<file path="src/rtl/serial_paralelo_rx.sv">
// Serial-to-parallel receiver: hunts for the idle comma, locks byte
// alignment after BC_LOCK aligned commas, then emits bytes with a valid flag.
module serial_paralelo_rx #(
    parameter logic [7:0]  COMMA   = 8'hBC,
    parameter int unsigned BC_LOCK = 4
) (
    input  logic       clk32_f,
    input  logic       reset,
    input  logic       data_in,
    output logic [7:0] data_out,
    output logic       valid_out,
    output logic       byte_strobe,
    output logic       active
);

    typedef enum logic [1:0] {
        SEARCH = 2'd0,
        ALIGN  = 2'd1,
        ACTIVE = 2'd2
    } state_t;

    localparam logic [3:0] LOCK = 4'(BC_LOCK);

    state_t     state;
    state_t     state_nxt;
    logic [7:0] sr;
    logic [7:0] cand;
    logic [2:0] bit_cnt;
    logic [2:0] bit_cnt_nxt;
    logic [3:0] bc_cnt;
    logic [3:0] bc_cnt_nxt;
    logic [3:0] bc_inc;
    logic       match;
    logic       boundary;
    logic       pend;
    logic       pend_nxt;
    logic [7:0] pend_byte;
    logic       active_nxt;

    assign cand     = {sr[6:0], data_in};
    assign match    = (cand == COMMA);
    assign boundary = (bit_cnt == 3'd7);
    assign bc_inc   = bc_cnt + 4'd1;

    always_ff @(posedge clk32_f) begin
        if (reset) begin
            state       <= SEARCH;
            sr          <= 8'h00;
            bit_cnt     <= 3'd0;
            bc_cnt      <= 4'd0;
            pend        <= 1'b0;
            pend_byte   <= 8'h00;
            data_out    <= 8'h00;
            valid_out   <= 1'b0;
            byte_strobe <= 1'b0;
            active      <= 1'b0;
        end else begin
            state       <= state_nxt;
            sr          <= cand;
            bit_cnt     <= bit_cnt_nxt;
            bc_cnt      <= bc_cnt_nxt;
            pend        <= pend_nxt;
            byte_strobe <= pend;
            active      <= active_nxt;
            if (pend_nxt) begin
                pend_byte <= cand;
            end
            // Bytes reach the outputs one clock after their boundary.
            if (pend) begin
                data_out  <= pend_byte;
                valid_out <= (pend_byte != COMMA);
            end
        end
    end

    always_comb begin
        state_nxt   = state;
        bit_cnt_nxt = bit_cnt + 3'd1;
        bc_cnt_nxt  = bc_cnt;
        unique case (state)
            SEARCH: begin
                if (match) begin
                    bit_cnt_nxt = 3'd0;
                    bc_cnt_nxt  = 4'd1;
                    state_nxt   = (LOCK == 4'd1) ? ACTIVE : ALIGN;
                end
            end
            ALIGN: begin
                if (boundary) begin
                    if (match) begin
                        if (bc_inc >= LOCK) begin
                            bc_cnt_nxt = LOCK;
                            state_nxt  = ACTIVE;
                        end else begin
                            bc_cnt_nxt = bc_inc;
                        end
                    end else begin
                        bc_cnt_nxt = 4'd0;
                        state_nxt  = SEARCH;
                    end
                end
            end
            ACTIVE: begin
                state_nxt = ACTIVE;
            end
            default: begin
                state_nxt = SEARCH;
            end
        endcase
    end

    always_comb begin
        pend_nxt   = (state == ACTIVE) && boundary;
        active_nxt = (state == ACTIVE);
    end

endmodule
</file>
<file path="config.mk">
export PLATFORM = ihp-sg13g2
export DESIGN_NAME = serial_paralelo_rx
export DESIGN_NICKNAME = d
export VERILOG_FILES = /design/src/rtl/serial_paralelo_rx.sv
export SDC_FILE = /design/constraint.sdc
export NUM_CORES = 1
export LEC_CHECK = 0
export BUFFER_PORTS_ARGS = -buffer_cell sg13g2_buf_2
export CORE_MARGIN = 30
export CORE_UTILIZATION = 55
export DETAILED_ROUTE_END_ITERATION = 6
export GPL_TIMING_DRIVEN = 0
export MAX_ROUTING_LAYER = Metal4
export PLACE_DENSITY_LB_ADDON = 0.3
export SLEW_MARGIN = 20
export SYNTH_ARGS = -nofsm -noshare
export SYNTH_HDL_FRONTEND = slang
export SYNTH_SLANG_ARGS = --single-unit
</file>
<file path="constraint.sdc">
create_clock -name clk32_f -period 2.46 [get_ports clk32_f]
set_clock_uncertainty 0.1 [all_clocks]
set_input_delay 0.246 -clock clk32_f [delete_from_list [all_inputs] [get_ports clk32_f]]
set_output_delay 0.246 -clock clk32_f [all_outputs]
set_load 0.02 [all_outputs]
</file>
==> out/summary.txt, run 1 <==
H-tree level count = 3
Worst VDD drop = 1.51 mV
Min Tclk post-route = 1220 ps
Final total power = 1.08 mW
HP Class = in2reg
GR Layer Usage Metal2 = 0.0894
Largest net degree at the start of global routing = 9
Final Setup Violations = 0
Syn Inst Count = 148
Final Cell Area = 3240 um^2
Clock Latency Late Sink = 220 ps
Vias per cell = 5.23
MaxCap Viol Count = 0
Post-synthesis simple-gate area fraction = 0.232
Fin. max-slew vios = 0
Cts bufs inserted = 9
DR iter-0 viols = 51
GRT Util Overall = 0.0499
Pwr/cell area = 332 nW/um^2
Tap Count = 0
Drt pass-1 iters = 4
Mux cell area share after synthesis = 0
RSZ-0062 raised after global routing = no
CTS tree = done
IO Pins = 14
Mapped Avg Cell Area = 18.2 um^2
Placed cells = 198
Routed wire length = 4050 um
Pleak = 106 nW
Synthesized flop and latch total = 35
Worst setup EP type = flip-flop
XOR/XNOR Fraction of Synth Area = 0.0108
I/O Buffers = 12
Routing usage on Metal4 = 0
Top-count cell post-synth = dfrbpq_1
Seq/Total Area, Yosys = 0.635
Initial antenna violation count = 0
Crit path kind = reg2reg
Critical Path AT = 1200 ps
Fillers = 231
Core Footprint = 4740 um^2
Largest family of logic cells by synthesized area = simple AND/OR/NAND/NOR gates
Die Ht = 130 um
Max Clock Freq = 822 MHz
Placed Area = 3080 um^2
NumNets Final = 212
CP Data Required Time = 2440 ps
Register area = 1710 um^2
First-pass GRT wire length = 7000 um
Vias = 1109
Clock slew at reported path FFs = 40 ps
Ranking of synthesized cells by area = dfrbpq_1, nand2_1, a21oi_1
Clock tree buffer depth = 2
Post-CTS Setup Inserts = 0
HPWL after DPL = 3090 um
Dominant synthesized flop cell = dfrbpq_1
Chip width = 130 um
Relative slew margins = 0.849
Area of the mapped netlist = 2700 um^2
GRT Metal3 Usage = 0.0579
Crit start category = flip-flop
Setup TNS = 0 ps
Post-Layout Cell Count = 212
Post-route antenna net violation count = 0
Area grow syn2layout = 20.1%
Initial Utilization = 0.570
Multi-input logic area = 916 um^2
Ant diodes = 0
Status = complete, no violations
Top cells by count, synth = dfrbpq_1, nand2_1, a21oi_1, nand2b_1, nor2b_1
Clk sinks = 35
Hold Vio Cnt, Final = 0
Tcrit/Tclk final = 0.495
# hold bufs at CTS = 0
Post-synth top area share = 0.635
Root buf cell = buf_4
Die area = 16900 um^2
Number of global-route vias before repair = 1171
Layer with the highest usage = Metal2
Routed len/inst = 19.1 um
Max-fanout violation count = 0
Post-synth top area cell = dfrbpq_1
# resized after CTS = 0
Total grt overflow = 0
Share of cells above drive strength 1 = 0.108
Worst Path Max Fanout = 8
Post-synthesis compound-gate area fraction = 0.0967
Row cnt = 18
YS warnings = 1
Netlist cell types = 24
Worst-Margin Slew = 378 ps
DRC = 0
GP Congestion = 0.597
-- final cells by class --
cell class,count,area share
Buffer,7,0.0157
Clock buffer,9,0.0403
Clock inverter,5,0.00839
Inverter,2,0.00336
Multi-Input combinational cell,103,0.283
Sequential cell,35,0.529
Tie cell,35,0.0783
Timing Repair Buffer,16,0.0425
-- flip-flops by register name (all words and copies together) (netlist names) --
signal       cells
data_out         8
bc_cnt           3
pend_byte        8
pend             1
sr               7
valid_out        1
bit_cnt          3
byte_strobe      1
state            2
active           1
-- worst max-delay path: stages (launching register included) --
cell,delay (ps)
dfrbpq_1,180
nand2b_1,100
nor4_2,360
nand4_1,190
a221oi_1,160
-- report_power, final --
group / total (mW) / switching [mW] / internal, mW
Combinational: 0.0206 / 0.0137 / 0.00690
Clock: 0.278 / 0.137 / 0.140
Sequential: 0.778 / 0.00321 / 0.775
-- through the flow --
stage	utilization	worst slack, ps	hold WS [ps]
after floorplan	-	1350	162
after global placement	0.645	1190	171
after detailed placement	0.651	1150	179
after CTS	0.685	1270	91.2
after global routing	0.685	1170	83.5
final	0.685	1240	98.3
-- per-layer routing --
metal | wire length, um | up-vias
Metal2 | 2160 | 485
Metal4 | 99 | 0
Metal1 | - | 608
Metal5 | 0 | -
Metal3 | 1790 | 16
-- cell usage in the layout, fill, tap and decap left out, types with 2 or more instances in the layout --
master / Yosys / final
or2_1: 3 / 3
tiehi: 1 / 35
a22oi_1: 2 / 2
a21oi_1: 20 / 20
nor2b_1: 9 / 9
nor3_1: 3 / 3
buf_2: 0 / 12
and2_1: 2 / 2
nand3_1: 4 / 4
nand2_1: 31 / 31
nor2_1: 8 / 8
a21o_1: 2 / 2
inv_1: 2 / 7
dfrbpq_1: 35 / 35
buf_1: 7 / 11
nand2b_1: 9 / 9
o21ai_1: 2 / 2
buf_4: 0 / 9
-- worst paths after layout --
path	from	endpoint	cells after the start	slack [ps]
max	sr[0]	bc_cnt[1]	4	1240
min	data_in	sr[0]	2	100
max reg2reg	sr[0]	bc_cnt[1]	4	1240
min reg2reg	sr[0]	sr[1]	1	190
-- cells by family (layout without fill, tap and decap cells) --
logic type      after synthesis  count (layout)
other cells                   1              35
xor+xnor                      2               2
compound gates               27              27
simple gates                 74              74
buf+inv                       9              39
flops                        35              35
Power figures use the tool's default switching activity.
==> run 2, diff against run 1 <==
--- a/config.mk
+++ b/config.mk
@@ -7,7 +7,7 @@
 export LEC_CHECK = 0
 export BUFFER_PORTS_ARGS = -buffer_cell sg13g2_buf_2
 export CORE_MARGIN = 30
-export CORE_UTILIZATION = 55
+export CORE_UTILIZATION = 51
 export DETAILED_ROUTE_END_ITERATION = 6
 export GPL_TIMING_DRIVEN = 0
 export MAX_ROUTING_LAYER = Metal4
==> constraint.sdc (replaced) <==
create_clock -name clk32_f -period 1.1 [get_ports clk32_f]
set_clock_uncertainty 0.1 [all_clocks]
set_input_delay 0.11 -clock clk32_f [delete_from_list [all_inputs] [get_ports clk32_f]]
set_output_delay 0.11 -clock clk32_f [all_outputs]
set_load 0.02 [all_outputs]
==> run 2 against run 1 <==
Against the previous run: the flow now finishes with violations (hold timing); critical path depth is 1 higher; worst setup slack worse by 1200 ps; register-to-register slack worse by 1200 ps; clock power up 120%; final cell count grew 0.47%; wire length shrank 1.9%; clock-buffer cell count is the same; combinational power increased by 140%; die area rose by 4.2%; utilization shrank 5.2 points; global-route usage shrank 0.21 points; first-iteration DRC count fell by 18%; critical path type unchanged.
==> out/summary.txt, run 2 (synthesis results as in run 1) <==
Status = finished with violations
Failing checks = hold timing
Max-fanout violation count = 0
HP Class = in2reg
Ant diodes = 0
Commonest non-fill, non-tap cells in the layout = tiehi, nand2_1, dfrbpq_1, a21oi_1, buf_2
First-pass GRT wire length = 6830 um
Chip width = 133 um
Worst Path Max Fanout = 8
Crit-path max cell delay = 190 ps
GP Congestion = 0.593
Final Setup Violations = 0
Root buf cell = buf_4
Setup TNS = 0 ps
Crit path kind = reg2reg
Largest net degree at the start of global routing = 9
DR iter-0 viols = 42
Worst VDD drop = 3.96 mV
Critical Path AT = 1000 ps
Number of global-route vias before repair = 1202
Worst-Margin Slew = 164 ps
DRC = 0
Drt pass-1 iters = 4
Fillers = 257
Metal3 Wirelength = 1730 um
Cts bufs inserted = 9
Metal4 Wirelength = 97 um
Clock slew at reported path FFs = 40 ps
Hold Vio Cnt, Final = 1
IO Pins = 14
GRT Util Overall = 0.0477
H-tree level count = 3
RSZ-0062 raised after global routing = no
CP Data Required Time = 1080 ps
Critical Path, Cell by Cell = nand2_1 -> nor4_2 -> buf_8 -> nand4_1 -> a221oi_1
Clock Latency Late Sink = 220 ps
Final total power = 2.40 mW
Core Footprint = 5210 um^2
Initial antenna violation count = 0
Share of cells above drive strength 1 = 0.146
Min Tclk post-route = 1020 ps
Die area = 17600 um^2
Row cnt = 19
Worst setup EP type = flip-flop
Crit start category = flip-flop
Relative slew margins = 0.935
Post-route antenna net violation count = 0
Vias = 1123
Die Ht = 133 um
NumNets Final = 213
Commonest non-fill, non-tap cell in the layout = tiehi
Fin. max-slew vios = 0
Pwr/cell area = 727 nW/um^2
I/O Buffers = 12
CTS tree = done
MaxCap Viol Count = 0
WL Metal2 = 2150 um
Max Clock Freq = 980 MHz
Routed len/inst = 18.6 um
Vias per cell = 5.27
Area grow syn2layout = 22.0%
Slowest-stage cell, CP = dfrbpq_2
Clk sinks = 35
Routed wire length = 3970 um
Worst hold slack = -1.98 ps
Total grt overflow = 0
Tcrit/Tclk final = 0.928
Initial Utilization = 0.519
Clock tree buffer depth = 2
Biggest regs = data_out (8), pend_byte (8), sr (7)
Pleak = 134 nW
Tap Count = 0
HPWL after DPL = 3070 um
-- run 2: changes by cell type in the layout (fill, tap and decap cells not counted) --
cell | previous run | this run
buf_8 | 0 | 1
dfrbpq_1 | 35 | 30
dfrbpq_2 | 0 | 5
buf_4 | 9 | 10
nor2_1 | 8 | 7
buf_1 | 11 | 9
dlygate4sd3_1 | 0 | 1
nor2_2 | 0 | 1
-- run 2: final cells by class --
class / instances / area, um^2 / share of cell area
clock buffer: 9 / 131 / 0.0396
tie: 35 / 254 / 0.0771
inverter: 2 / 10.9 / 0.00330
buffer: 6 / 50.8 / 0.0154
clock inverter: 5 / 27.2 / 0.00826
sequential: 35 / 1720 / 0.523
multi-input combinational: 103 / 920 / 0.279
timing repair buffer: 18 / 178 / 0.0540
-- run 2: stage by stage --
step,std cells,cell area [um^2],setup WS (ps),utilization
2_1_floorplan,182,2950,55.7,-
3_3_place_gp,194,3060,-47.2,0.587
3_5_place_dp,198,3080,-87.2,0.593
4_1_cts,214,3290,13.1,0.631
5_1_grt,213,3290,17.0,0.633
6_report,213,3290,79.6,0.633
-- run 2: metal layers --
| metal | part of all wire | global-route usage |
|---|---|---|
| Metal5 | 0 | - |
| Metal4 | 0.024 | 0.00104 |
| Metal3 | 0.44 | 0.0535 |
| Metal2 | 0.54 | 0.0870 |
-- run 2: critical path: cells and delay by family (launching register included) --
family,cells,cell delay [ps]
buffers and inverters,1,120
AND/OR/NAND/NOR,3,340
AO/OA/AOI/OAI,1,130
flip-flops,1,190
-- run 2: worst paths after layout --
path | startpoint | to | slack (ps) | depth (start not counted)
min | reset | pend | -2 | 2
max reg2reg | sr[3] | bc_cnt[1] | 80 | 5
min reg2reg | bit_cnt[0] | bit_cnt[0] | 180 | 1
max | sr[3] | bc_cnt[1] | 80 | 5
-- run 2: timing repair --
| item | 4_1_cts | 5_1_grt |
|---|---|---|
| gates resized for setup | 1 | 7 |
| pin swaps | 1 | 3 |
| hold buffers | 1 | 0 |
| endpoints found under the setup margin | 15 | 12 |
| hold endpoints to repair | 2 | 0 |
| setup buffers | 1 | 0 |
| cloned | 0 | 0 |
-- run 2: report_power, final --
group / total (mW) / internal, mW / switching [mW]
Clock: 0.602 / 0.313 / 0.290
Combinational: 0.0490 / 0.0175 / 0.0314
Sequential: 1.74 / 1.74 / 0.00696
Total: 2.40 / 2.07 / 0.328
==> run 3, diff against run 2 <==
--- a/config.mk
+++ b/config.mk
@@ -10,7 +10,6 @@
 export CORE_UTILIZATION = 51
 export DETAILED_ROUTE_END_ITERATION = 6
 export GPL_TIMING_DRIVEN = 0
-export MAX_ROUTING_LAYER = Metal4
 export PLACE_DENSITY_LB_ADDON = 0.3
 export SLEW_MARGIN = 20
 export SYNTH_ARGS = -nofsm -noshare
==> run 3 against run 2 <==
Against the previous run: the run now ends clean; combinational power about the same; sequential power about the same; largest power group unchanged; utilization fell by 0.10 points; global-route usage shrank 1.3 points; die area unchanged; power about the same; first-iteration DRC count rose by 19%; non-clock buffer count stayed put; clock-buffer cell count unchanged; sequential cell count unchanged; worst setup slack worse by 1.7 ps.
==> out/summary.txt, run 3 (synthesis results as in run 1) <==
HP Class = in2reg
Root buf cell = buf_4
I/O Buffers = 12
Pwr/cell area = 728 nW/um^2
IO Pins = 14
Max Clock Freq = 978 MHz
Slowest-stage cell, CP = dfrbpq_2
Final Setup Violations = 0
Drt pass-1 iters = 4
Layout Utilization = 0.632
Fin. max-slew vios = 0
Largest net degree at the start of global routing = 9
Pleak = 135 nW
Number of global-route vias before repair = 1192
Worst VDD drop = 3.96 mV
CTS tree = done
DRC = 0
RSZ-0062 raised after global routing = no
Fillers = 257
Worst setup EP type = flip-flop
RR Startpoint = sr[3]
Post-Layout Cell Count = 213
Setup crit start = sr[3]
Crit-path max cell delay = 200 ps
Routed wire length = 3980 um
DR iter-0 viols = 50
Hold Vio Cnt, Final = 0
Clock tree buffer depth = 2
Hold Startpoint = reset
Chip width = 133 um
First-pass GRT wire length = 6800 um
Ant diodes = 0
Status = complete, no violations
Worst Path Max Fanout = 8
Commonest non-fill, non-tap cell in the layout = tiehi
Relative slew margins = 0.932
Final Cell Area = 3290 um^2
Placed cells = 198
Commonest non-fill, non-tap cells in the layout = tiehi, nand2_1, dfrbpq_1, a21oi_1, buf_2
Register area = 1720 um^2
Worst hold slack = 1.10 ps
Cts bufs inserted = 9
MaxCap Viol Count = 0
HPWL after DPL = 3070 um
Post-route antenna net violation count = 0
GRT Util Overall = 0.0345
Critical Path, Cell by Cell = nand2_1 -> nor4_2 -> buf_8 -> nand4_1 -> a221oi_1
Routed len/inst = 18.7 um
GP Congestion = 0.482
Crit path kind = reg2reg
Clock Latency Late Sink = 220 ps
Clk sinks = 35
Total grt overflow = 0
Die Ht = 133 um
Min Tclk post-route = 1020 ps
Area grow syn2layout = 21.8%
Tap Count = 0
Clock slew at reported path FFs = 40 ps
Critical Path AT = 1000 ps
Initial Utilization = 0.519
Share of cells above drive strength 1 = 0.146
Core Footprint = 5210 um^2
Row cnt = 19
Biggest regs = data_out (8), pend_byte (8), sr (7)
Max-fanout violation count = 0
Vias per cell = 5.22
Placed Area = 3080 um^2
Vias = 1111
H-tree level count = 3
NumNets Final = 213
Worst-Margin Slew = 171 ps
Die area = 17600 um^2
Tcrit/Tclk final = 0.929
CP Data Required Time = 1080 ps
Multi-input logic area = 920 um^2
Initial antenna violation count = 0
Crit start category = flip-flop
==> run 3: worst max-delay path: cells and delay by family (launching register included) <==
kind | cells | cell delay [ps]
AO/OA/AOI/OAI | 1 | 130
buffers and inverters | 1 | 120
flip-flops | 1 | 200
AND/OR/NAND/NOR | 3 | 340
==> run 3: final timing paths <==
kind	end	slack, ps	cells past startpoint
max	bc_cnt[1]	80	5
min	pend	1	2
min reg2reg	bit_cnt[0]	180	1
max reg2reg	bc_cnt[1]	80	5
==> run 3: report_power, final <==
part / internal [mW] / switching [mW] / total, mW
sequential: 1.74 / 0.00708 / 1.74
combinational: 0.0174 / 0.0312 / 0.0487
clock: 0.313 / 0.290 / 0.603
==> run 3: repair_timing <==
action | in CTS | in global routing
pin swaps | 1 | 3
setup buffers | 1 | 0
endpoints found under the hold margin | 2 | 0
setup endpoints to repair | 15 | 12
resized for setup | 1 | 6
hold buffers | 1 | 0
==> run 3: layer usage <==
metal	vias up	track usage	wire length (um)
Metal1	608	-	-
Metal2	485	0.0891	2160
Metal3	18	0.0521	1730
Metal4	0	0.00104	98
Metal5	-	0	0
==> run 3: layout make-up <==
type / count / share of cell area
flip-flops and latches: 35 / 0.524
clock inverters: 5 / 0.00827
plain buffers: 6 / 0.0138
repair buffers: 18 / 0.0541
tie cells: 35 / 0.0772
inverters: 2 / 0.00331
clock buffers: 9 / 0.0397
multi-input cells: 103 / 0.280
==> run 3: metrics by stage <==
stage	TNS (ps)	total power, mW	worst slack, ps
finish	0	2.40	77.9
global route	0	2.48	1.30
CTS	0	2.41	13.1
detailed placement	-496	1.81	-87.2
global placement	-62.7	1.80	-47.2
floorplan	0	1.79	55.7
